===== src/rtl/cpu_pkg.sv =====
// Shared CPU types and constants: opcode encoding, fetch FSM states, instruction word layout.
// Used by fetch, control and datapath so that they all agree on the IR field slicing.
package cpu_pkg;

  localparam int CPU_ADDR_W  = 5;
  localparam int CPU_OPC_W   = 3;
  localparam int CPU_DATA_W  = CPU_OPC_W + CPU_ADDR_W;
  localparam int CPU_TIMEOUT = 15;

  typedef enum logic [CPU_OPC_W-1:0] {
    HLT = 3'd0,
    SKZ = 3'd2,
    ADD = 3'd3,
    AND = 3'd4,
    LDA = 3'd5,
    STO = 3'd6,
    JMP = 3'd7
  } opcode_e;

  typedef enum logic [1:0] {
    F_IDLE,
    F_REQ,
    F_HOLD,
    F_HALT
  } fetch_state_e;

  function automatic logic [CPU_OPC_W-1:0] ir_opcode(input logic [CPU_DATA_W-1:0] word);
    return word[CPU_DATA_W-1 -: CPU_OPC_W];
  endfunction

  function automatic logic [CPU_ADDR_W-1:0] ir_operand(input logic [CPU_DATA_W-1:0] word);
    return word[CPU_ADDR_W-1:0];
  endfunction

endpackage


===== src/rtl/pc_counter.sv =====
// Program counter: load beats increment, wraps modulo 2**ADDR_W, frozen while run is low.
// One-cycle update; no backpressure.
module pc_counter #(
  parameter int ADDR_W = 5
) (
  input  logic              clk,
  input  logic              rst,
  input  logic              run,
  input  logic              load,
  input  logic              inc,
  input  logic [ADDR_W-1:0] load_val,
  output logic [ADDR_W-1:0] pc
);

  always_ff @(posedge clk) begin
    if (rst) begin
      pc <= '0;
    end else if (run) begin
      if (load) begin
        pc <= load_val;
      end else if (inc) begin
        pc <= pc + ADDR_W'(1);
      end
    end
  end

endmodule


===== src/rtl/instr_fetch_unit.sv =====
// Owns PC and IR; fetches one word per instruction over imem req/ack with an ack timeout.
// IR valid 2 cycles after memIns_en with a 1-cycle memory; fetch_stall holds control while in flight.
module instr_fetch_unit
  import cpu_pkg::*;
#(
  parameter int ADDR_W  = CPU_ADDR_W,
  parameter int OPC_W   = CPU_OPC_W,
  parameter int DATA_W  = CPU_DATA_W,
  parameter int TIMEOUT = CPU_TIMEOUT
) (
  input  logic              clk,
  input  logic              rst,
  input  logic              memIns_en,
  input  logic              pc_en,
  input  logic              pc_load,
  input  logic              halt,
  output logic              imem_req,
  output logic [ADDR_W-1:0] imem_addr,
  input  logic              imem_ack,
  input  logic [DATA_W-1:0] imem_rdata,
  output logic [OPC_W-1:0]  opcode,
  output logic [ADDR_W-1:0] ir_addr,
  output logic              ir_valid,
  output logic              fetch_stall,
  output logic              fetch_err,
  output logic [ADDR_W-1:0] pc
);

  localparam int CNT_W = $clog2(TIMEOUT + 1);

  fetch_state_e      state;
  logic [DATA_W-1:0] ir;
  logic [CNT_W-1:0]  wait_cnt;
  logic              pc_run;

  assign pc_run = (state != F_HALT);

  pc_counter #(.ADDR_W(ADDR_W)) u_pc_counter (
    .clk      (clk),
    .rst      (rst),
    .run      (pc_run),
    .load     (pc_load),
    .inc      (pc_en),
    .load_val (ir_addr),
    .pc       (pc)
  );

  // The fetch address is the PC register itself, so it is registered and always coherent with pc.
  assign imem_addr   = pc;
  assign opcode      = ir[DATA_W-1 -: OPC_W];
  assign ir_addr     = ir[ADDR_W-1:0];
  assign fetch_stall = (state == F_REQ) ||
                       ((state == F_IDLE) && memIns_en && !ir_valid && !halt);

  always_ff @(posedge clk) begin
    if (rst) begin
      state     <= F_IDLE;
      ir        <= '0;
      ir_valid  <= 1'b0;
      imem_req  <= 1'b0;
      fetch_err <= 1'b0;
      wait_cnt  <= '0;
    end else begin
      case (state)
        F_IDLE: begin
          if (memIns_en && !halt && !ir_valid) begin
            state    <= F_REQ;
            imem_req <= 1'b1;
            wait_cnt <= '0;
          end
        end
        F_REQ: begin
          // halt wins over a coincident ack so a halted CPU never latches a new word
          if (halt) begin
            state    <= F_HALT;
            imem_req <= 1'b0;
          end else if (imem_ack) begin
            ir       <= imem_rdata;
            ir_valid <= 1'b1;
            imem_req <= 1'b0;
            state    <= F_HOLD;
          end else if (wait_cnt == CNT_W'(TIMEOUT)) begin
            fetch_err <= 1'b1;
            imem_req  <= 1'b0;
            state     <= F_HALT;
          end else begin
            wait_cnt <= wait_cnt + CNT_W'(1);
          end
        end
        F_HOLD: begin
          if (halt) begin
            state <= F_HALT;
          end else if (pc_en || pc_load) begin
            ir_valid <= 1'b0;
            state    <= F_IDLE;
          end
        end
        F_HALT: begin
          imem_req <= 1'b0;
        end
        default: begin
          state    <= F_IDLE;
          imem_req <= 1'b0;
        end
      endcase
    end
  end

endmodule

===== config.mk =====
export PLATFORM = asap7
export DESIGN_NAME = instr_fetch_unit
export DESIGN_NICKNAME = d
export VERILOG_FILES = /design/src/rtl/cpu_pkg.sv /design/src/rtl/pc_counter.sv /design/src/rtl/instr_fetch_unit.sv
export SDC_FILE = /design/constraint.sdc
export NUM_CORES = 1
export LEC_CHECK = 0
export CAP_MARGIN = 10
export CORE_UTILIZATION = 60
export CORNER = TC
export CTS_BUF_LIST = BUFx4_ASAP7_75t_R
export DETAILED_ROUTE_END_ITERATION = 10
export DONT_BUFFER_PORTS = 1
export PLACE_DENSITY = 0.77
export SLEW_MARGIN = 30
export SYNTH_ARGS = -nofsm -noshare
export SYNTH_HDL_FRONTEND = slang
export SYNTH_SLANG_ARGS = --single-unit

===== constraint.sdc =====
# times in ps, capacitances in fF
create_clock -name clk -period 570 [get_ports clk]
set_clock_uncertainty 10 [all_clocks]
set_input_delay 114 -clock clk [delete_from_list [all_inputs] [get_ports clk]]
set_output_delay 114 -clock clk [all_outputs]
set_load 0.5 [all_outputs]

==> results of run 1 <==
[stage by stage]
stage               setup slack [ps]  instance area (sq um)
floorplan                        245                   17.4
global placement                 240                   17.5
detailed placement               239                   17.5
CTS                              209                   17.9
global route                     202                   17.9
finish                           208                   17.9
[placed cells by master (no fill, tap or decap)]
cell type / Yosys / final
INVx1: 25 / 25
DFFHQNx1: 22 / 22
OA211x2: 14 / 14
NAND2x1: 10 / 10
AO21x1: 9 / 9
OA21x2: 9 / 9
NOR2x1: 6 / 6
OR4x1: 5 / 5
AOI211x1: 5 / 5
AND3x1: 5 / 5
INVx2: 2 / 3
OR3x1: 3 / 3
OAI21x1: 3 / 3
AND2x2: 3 / 3
AO32x1: 3 / 3
AOI21x1: 3 / 3
BUFx4: 0 / 3
AND5x1: 1 / 1
OR2x2: 1 / 1
AO22x1: 1 / 1
OR5x1: 1 / 1
AND4x1: 1 / 1
OR4x2: 1 / 1
[metal layers]
layer	vias up	routed length (um)
M6	0	0
M4	21	41
M3	91	135
M1	480	-
M7	-	0
M5	0	18
M2	631	117
[final cells by class]
| cell class | instances | area (sq um) |
|---|---|---|
| clock buffers | 3 | 0.306 |
| clock inverters | 1 | 0.0583 |
| fillers | 159 | 9.52 |
| inverters | 27 | 1.21 |
| multi-input cells | 84 | 8.81 |
| flip-flops and latches | 22 | 6.42 |
| well taps | 38 | 1.11 |
[flip-flops by register name (all words and copies together), names as in the netlist]
| register | flops |
|---|---|
| fetch_err | 1 |
| imem_req | 1 |
| ir | 8 |
| ir_valid | 1 |
| state | 2 |
| u_pc_counter.pc | 5 |
| wait_cnt | 4 |
[worst register-to-register path, stage by stage, from the launching register on]
cell and delay (ps):
DFFHQNx1 91, INVx2 34, OR4x1 91, NAND2x1 30
OA211x2 30
[logic make-up after synthesis]
| kind of cell | share of synthesized area, % |
|---|---|
| AOI/OAI and AO/OA | 31.0 |
| buffers and inverters | 12.4 |
| and+or+nand+nor | 19.6 |
| DFF | 36.9 |
[power breakdown]
part / internal [mW] / total (mW) / leakage (nW) / switching [mW]
clock: 0.0100 / 0.0240 / 0.409 / 0.0140
combinational: 0.00713 / 0.0144 / 9.26 / 0.00726
sequential: 0.0492 / 0.0528 / 4.87 / 0.00359
total: 0.0663 / 0.0912 / 14.5 / 0.0248
[final timing paths]
check / end / from / slack [ps]
setup / recovery: fetch_stall / state[0] / 208
hold reg to reg: imem_req / imem_req / 47
hold / removal: u_pc_counter.pc[4] / rst / 41
setup reg to reg: ir[7] / state[1] / 273
==> reports/qor.txt, run 1 <==
vias: 1,223
nets: 153
Core Footprint: 27.4 sq um
cells after synthesis: 145
Post-route DRC: 0
worst vdd ir: 2.43 mV
outcome: complete, no violations
mapped cell area: 17.4 sq um
CP top delay family: flip-flops
Clock Latency Late Sink: 53 ps
Hold Path Depth: 1
WHS: 41.0 ps
kind of end point of the critical path: primary output
vias in the first global route: 1,114
Power per Cell Area: 5090 mW/mm^2
clock sinks: 22
top-count cell post-synth: INVx1
WL final: 312 um
#FFs+latches synth: 22
crit-path max cell delay: 95 ps
global routing M3 resource utilization: 13.1%
Leak: 14.5 nW
Synth top area share: 36.9%
total CTS buffers: 3
# port buffers: 0
Avg Inst Size Synth: 0.120 sq um
antenna diode count: 0
critical path's slowest cell: DFFHQNx1
H-tree Lvls: 1
post-synthesis async set-or-reset flop share: 0%
Post-CTS Setup Inserts: 0
fin crit period: 362 ps
Max FO, Critical Path: 13
Final Util: 65.3%
wire length per cell: 1.78 um
crit share post-route: 63.5%
WP data arrival: 238 ps
CTS clk-pin slew, worst paths: 24 ps
Ys Warns: 1
Tot Pwr: 91.2 uW
Synth cell types: 25
Clock Tree Buf Depth: 2
Slew headroom: 57.3%
cell row count: 19
root buffer cell: BUFx4
Iter 0 DRT Violations: 32
RSZ-0062 raised after global routing: false
Synth area leaders: DFFHQNx1 (37%), OA211x2 (9.4%), INVx1 (6.3%)
gr busiest metal: M2
Global Route M2 Usage: 16.7%
global route overflow: 0
share of layout cells above drive strength 1: 24.8%
Synth Flop Type: DFFHQNx1
Max Cap Violations: 0
Placed Instances: 171
io pins: 37
starting density of the core: 63.4%
Hold Crit Class: input port to register
WP data required: 446 ps
crit path cell chain: AND5x1 > AO21x1
Die ar.: 54.5 sq um
dpl hpwl: 240 um
Final Max Slew Viols: 0
R2R cell count: 4
CTS Hold Buffers Added: 0
Setup CP Type: register to primary output
final hold vios: 0
Critical Path Source Type: register
first-pass GRT wire length: 504 um
Routed Antenna Nets: 0
CTS tree: built
worst slew pin tran: 137 ps
drt first pass iters: 2
cts repair resizes: 0
largest net degree at the start of global routing: 18
die width: 7.38 um
Crit path depth: 2
setup TNS: 0 ps
GRT Util Overall: 7.41%
WP buf/inv: 0
Final Non-Filler Cells: 175
leading area contributor after synthesis: DFFHQNx1
syn_nets: 160
routability congestion estimate from global placement: 0.534
Max Freq: 2760 MHz
Die Y-Extent: 7.38 um
area grow syn2layout: 3.02%
synth cell count leaders: INVx1 (25), DFFHQNx1 (22), OA211x2 (14), NAND2x1 (10)
vias per cell: 6.99
register area share after synthesis: 36.9%
# setup viols final: 0
M4 Usage GRT: 4.07%
Note: power is estimated with default switching activity, not from simulation.
==> run 2, diff against run 1 <==
--- a/config.mk
+++ b/config.mk
@@ -5,6 +5,7 @@
 export SDC_FILE = /design/constraint.sdc
 export NUM_CORES = 1
 export LEC_CHECK = 0
+export ABC_AREA = 1
 export CAP_MARGIN = 10
 export CORE_UTILIZATION = 60
 export CORNER = TC
==> constraint.sdc (replaced) <==
# times in ps, capacitances in fF
create_clock -name clk -period 360 [get_ports clk]
set_clock_uncertainty 10 [all_clocks]
set_input_delay 72 -clock clk [delete_from_list [all_inputs] [get_ports clk]]
set_output_delay 72 -clock clk [all_outputs]
set_load 0.5 [all_outputs]
==> run 2 against run 1 <==
Effect of this change: utilization shrank 2.0 points; worst setup slack lost 180 ps; cell count grew 15%; wire length grew 1.9%; sequential power grew 63%; hold slack lost 30 ps; combinational power grew to 2.8 times the previous value; count of clock-buffer cells in the layout is the same; global-route usage shrank 0.60 points; die area grew 11%; first-iteration DRC count shrank 38%; total power grew 84%; largest power group unchanged.
==> reports/qor.txt, run 2 <==
outcome: complete, no violations
Die ar.: 60.6 sq um
CTS tree: built
Avg Inst Size Synth: 0.121 sq um
# port buffers: 0
mapped cell area: 20.1 sq um
worst slew pin tran: 132 ps
vias per cell: 6.19
Reg-to-Reg End: ir[2]
first-pass GRT wire length: 519 um
Die Y-Extent: 7.79 um
Max Cap Violations: 0
hold worst-path end: ir[7]
kind of end point of the critical path: primary output
Max Freq: 3010 MHz
cell row count: 21
Max FO, Critical Path: 8
WP data arrival: 250 ps
R2R Setup Slk: 106 ps
crit share post-route: 92.2%
Critical Path Source Type: register
vias: 1,245
clock sinks: 22
Ys Warns: 1
final hold vios: 0
routed length on M2: 121 um
worst r2r src: state[0]
total CTS buffers: 3
leading area contributor after synthesis: DFFHQNx1
fin crit period: 332 ps
register area share after synthesis: 31.9%
M4 WL: 34 um
Slew headroom: 58.8%
commonest non-fill, non-tap cell in the layout: INVx1
Largest regs: ir (8), u_pc_counter.pc (5), wait_cnt (4)
dpl ws: 88.9 ps
Synth area leaders: DFFHQNx1 (32%), OA21x2 (10%), NAND2x1 (9.1%)
Synth Flop Type: DFFHQNx1
R2R cell count: 5
antenna diode count: 0
Filler cells: 196
Post-route DRC: 0
cts repair resizes: 0
WL final: 318 um
most frequent cells in the layout: INVx1 (23), DFFHQNx1 (22), NAND2x1 (21)
Power per Cell Area: 8170 mW/mm^2
#FFs+latches synth: 22
routability congestion estimate from global placement: 0.499
max FFs per register: 8
H-tree Lvls: 1
Synth cell types: 23
area taken by multi-input logic gates: 11.1 sq um
root buffer cell: BUFx4
DR WL M3: 143 um
Synth top area share: 31.9%
global route overflow: 0
setup TNS: 0 ps
# setup viols final: 0
post-synthesis async set-or-reset flop share: 0%
CTS clk-pin slew, worst paths: 26 ps
share of layout cells above drive strength 1: 25.8%
Core Footprint: 32.5 sq um
drt first pass iters: 2
top-count cell post-synth: INVx1
vias in the first global route: 1,233
RSZ-0062 raised after global routing: false
synth cell count leaders: INVx1 (23), DFFHQNx1 (22), NAND2x1 (21), OA21x2 (20), NOR2x1 (17)
Hold Crit Class: input port to register
Clock Tree Buf Depth: 2
wire length per cell: 1.58 um
Final Max Slew Viols: 0
Post-CTS Setup Inserts: 0
largest net degree at the start of global routing: 16
Setup CP Type: register to primary output
Routed Antenna Nets: 0
Final WS setup: 28.2 ps
Biggest register: ir
Leak: 16.4 nW
GRT Util Overall: 6.81%
area grow syn2layout: 2.18%
syn_nets: 181
cells after synthesis: 166
Iter 0 DRT Violations: 20
Min-Delay Startpoint: imem_rdata[7]
Final Cell Area: 20.5 sq um
Register Area: 6.42 sq um
starting density of the core: 61.9%
io pins: 37
nets: 175
WP data required: 278 ps
Clock Latency Late Sink: 54 ps
die width: 7.79 um
dpl hpwl: 254 um
Area after DPL: 20.1 sq um
Hold Path Depth: 1
worst vdd ir: 5.02 mV
## run 2: critical path, stage by stage, from the launching register on
cell and delay (ps):
DFFHQNx1 92, NAND2x1 43, NOR3x1 25, INVx1 24
NAND2x1 11
## run 2: layout make-up
class / instances / share of cell area (%)
inverter: 28 / 6.53
clock inverter: 1 / 0.355
tap: 42 / 5.97
clock buffer: 3 / 1.49
multi-input combinational: 104 / 54.0
timing repair buffer: 1 / 0.355
sequential: 22 / 31.3
## run 2: kinds of logic after synthesis
logic type / Yosys count / synth area share [%]
compound gates: 48 / 26.6
buf+inv: 40 / 12.8
flops: 22 / 31.9
simple gates: 56 / 28.7
## run 2: power by group
group	switching, mW	internal (mW)
registers	0.00657	0.0797
logic	0.0250	0.0159
clock network	0.0241	0.0164
## run 2: repair_timing
item                       in CTS  in global routing
setup endpoints to repair       0                  0
hold buffers                    1                  0
hold endpoints to repair        5                  0
## run 2: per-stage QoR
| stage | power [mW] | cells | util [%] | hold slack (ps) |
|---|---|---|---|---|
| final | 0.168 | 201 | 63.3 | 11.4 |
| after global routing | 0.173 | 201 | 63.3 | 9.72 |
| after CTS | 0.169 | 201 | 63.3 | 10.9 |
| after detailed placement | 0.130 | 196 | 61.9 | 55.3 |
| after global placement | 0.130 | 196 | 61.9 | 54.7 |
| after floorplan | 0.133 | 166 | - | 51.9 |
## run 2: routing by layer
metal | GRT usage (%) | share of wire [%]
M7 | 0 | 0
M6 | 0 | 0
M5 | 2.62 | 6.0
M4 | 3.57 | 11
M3 | 12.9 | 45
M2 | 14.5 | 38
## run 2: worst max path at each step
| stage | startpoint | to | cells past startpoint |
|---|---|---|---|
| floorplan | state[0] | fetch_stall | 5 |
| global placement | state[0] | fetch_stall | 4 |
| detailed placement | state[0] | fetch_stall | 4 |
| CTS | state[0] | fetch_stall | 4 |
| global route | state[0] | fetch_stall | 4 |
| finish | state[0] | fetch_stall | 4 |
==> run 3, diff against run 2 <==
==> constraint.sdc (replaced) <==
# times in ps, capacitances in fF
create_clock -name clk -period 360 [get_ports clk]
set_clock_uncertainty 10 [all_clocks]
set_input_delay 18 -clock clk [delete_from_list [all_inputs] [get_ports clk]]
set_output_delay 18 -clock clk [all_outputs]
set_load 0.5 [all_outputs]
==> run 3 against run 2 <==
Effect of this change: sequential share of layout area is 4.1 points lower; first-iteration DRC count is 60% lower; flip-flop and latch count stayed put; via count is 15% higher; critical path depth is 1 higher; global-route usage is 0.80 points higher; count of clock-buffer cells in the layout stayed put; maximum frequency is 12% higher; combinational power is 25% higher; sequential power hardly changed; largest cell class unchanged.
==> reports/qor.txt, run 3 (same netlist as run 2, synthesis figures left out) <==
worst r2r src: state[0]
max FFs per register: 8
gr busiest metal: M2
worst vdd ir: 5.35 mV
crit path cell chain: NAND2x1 > NOR3x1 > BUFx2 > INVx1 > NAND2x1
drt first pass iters: 4
Iter 0 DRT Violations: 8
Min-Delay Startpoint: rst
Worst path most repeated cell: NAND2x1
Filler cells: 159
# port buffers: 0
Post-route DRC: 0
Global Route M2 Usage: 16.0%
# setup viols final: 0
Slew headroom: 58.4%
io pins: 37
cell row count: 21
WP data required: 332 ps
worst slew pin tran: 133 ps
Clock Latency Late Sink: 54 ps
H-tree Lvls: 1
final hold vios: 0
Biggest register: ir
antenna diode count: 0
Hold Crit Class: input port to register
crit share post-route: 82.4%
WL final: 355 um
Clock Tree Buf Depth: 2
CP top delay family: flip-flops
area taken by multi-input logic gates: 11.1 sq um
global routing M3 resource utilization: 15.7%
hold worst-path end: u_pc_counter.pc[4]
vias: 1,429
nets: 218
outcome: complete, no violations
R2R cell count: 6
R2R Setup Slk: 89 ps
Setup CP Type: register to primary output
M4 Usage GRT: 3.71%
Tot Pwr: 179 uW
global route overflow: 0
dpl hpwl: 254 um
kind of end point of the critical path: primary output
RSZ-0062 raised after global routing: false
total CTS buffers: 3
root buffer cell: BUFx4
fin crit period: 296 ps
dpl ws: 108 ps
Final WS setup: 63.5 ps
Core Footprint: 32.5 sq um
Routed Antenna Nets: 0
vias in the first global route: 1,412
Reg-to-Reg End: ir[7]
vias per cell: 5.86
clock sinks: 22
Hold Path Depth: 3
Register Area: 6.42 sq um
critical path's slowest cell: DFFHQNx1
starting density of the core: 61.9%
Post-CTS Setup Inserts: 0
wire length per cell: 1.45 um
setup TNS: 0 ps
die width: 7.79 um
largest net degree at the start of global routing: 16
Max Freq: 3370 MHz
Critical Path Source Type: register
Max Cap Violations: 0
GRT Util Overall: 7.61%
Leak: 20.1 nW
WP data arrival: 268 ps
most frequent cells in the layout: BUFx2 (44), INVx1 (23), DFFHQNx1 (22)
WP buf/inv: 2
crit-path max cell delay: 93 ps
Die ar.: 60.6 sq um
Die Y-Extent: 7.79 um
Final Max Slew Viols: 0
Max FO, Critical Path: 8
first-pass GRT wire length: 597 um
routability congestion estimate from global placement: 0.505
Power per Cell Area: 7540 mW/mm^2
CTS clk-pin slew, worst paths: 26 ps
share of layout cells above drive strength 1: 41.6%
CTS tree: built
area grow syn2layout: 17.8%
commonest non-fill, non-tap cell in the layout: BUFx2
Largest regs: ir (8), u_pc_counter.pc (5), wait_cnt (4)
==> run 3: cell types whose count changed in the layout (fill, tap and decap cells not counted) <==
cell / previous run / this run
BUFx2: 1 / 44
==> run 3: repair_timing <==
item                                   CTS  global route
endpoints found under the hold margin   21             0
hold buffers                            44             0
resized for setup                        0             0
setup endpoints to repair                0             0
==> run 3: worst max path at each step <==
stage / start / endpoint / slack [ps] / depth (start not counted)
after floorplan: state[0] / state[0] / 153 / 7
after global placement: state[0] / state[0] / 112 / 6
after detailed placement: state[0] / ir[4] / 108 / 5
after CTS: state[0] / fetch_stall / 65 / 5
after global routing: state[0] / fetch_stall / 55 / 5
final: state[0] / fetch_stall / 64 / 5
==> run 3: where the power goes <==
group	switching [mW]	leakage (nW)	total, mW	internal (mW)
Combinational	0.0287	14.8	0.0513	0.0226
Clock	0.0245	0.435	0.0408	0.0164
Sequential	0.00661	4.89	0.0864	0.0797
==> run 3: cell type report <==
class	instances	area share (%)
Tap cell	42	5.18
Timing Repair Buffer	44	13.6
Clock buffer	3	1.29
Multi-Input combinational cell	104	46.9
Sequential cell	22	27.1
Clock inverter	1	0.308
Inverter	28	5.67
==> run 3: worst reg2reg max path, stage by stage, from the launching register on <==
cell,delay (ps)
DFFHQNx1,96
INVx4,19
NAND2x2,23
NOR2x2,35
INVx2,31
OA21x2,29
BUFx2,17
==> run 3: metal layers <==
metal | wire length [um] | share of wire, % | up-vias
M4 | 49 | 14 | 30
M3 | 170 | 48 | 80
M2 | 121 | 34 | 733
M7 | 0 | 0 | -
M6 | 0 | 0 | 0
M1 | - | - | 586
M5 | 14 | 3.9 | 0
==> run 3: metrics by stage <==
step / area (sq um) / utilization, % / std cells / hold slack (ps)
after floorplan: 20.1 / - / 166 / 18.8
after global placement: 20.1 / 61.9 / 196 / 3.74
after detailed placement: 20.1 / 61.9 / 196 / 3.90
after CTS: 23.7 / 72.9 / 244 / 3.67
after global routing: 23.7 / 72.9 / 244 / 5.44
final: 23.7 / 72.9 / 244 / 4.34
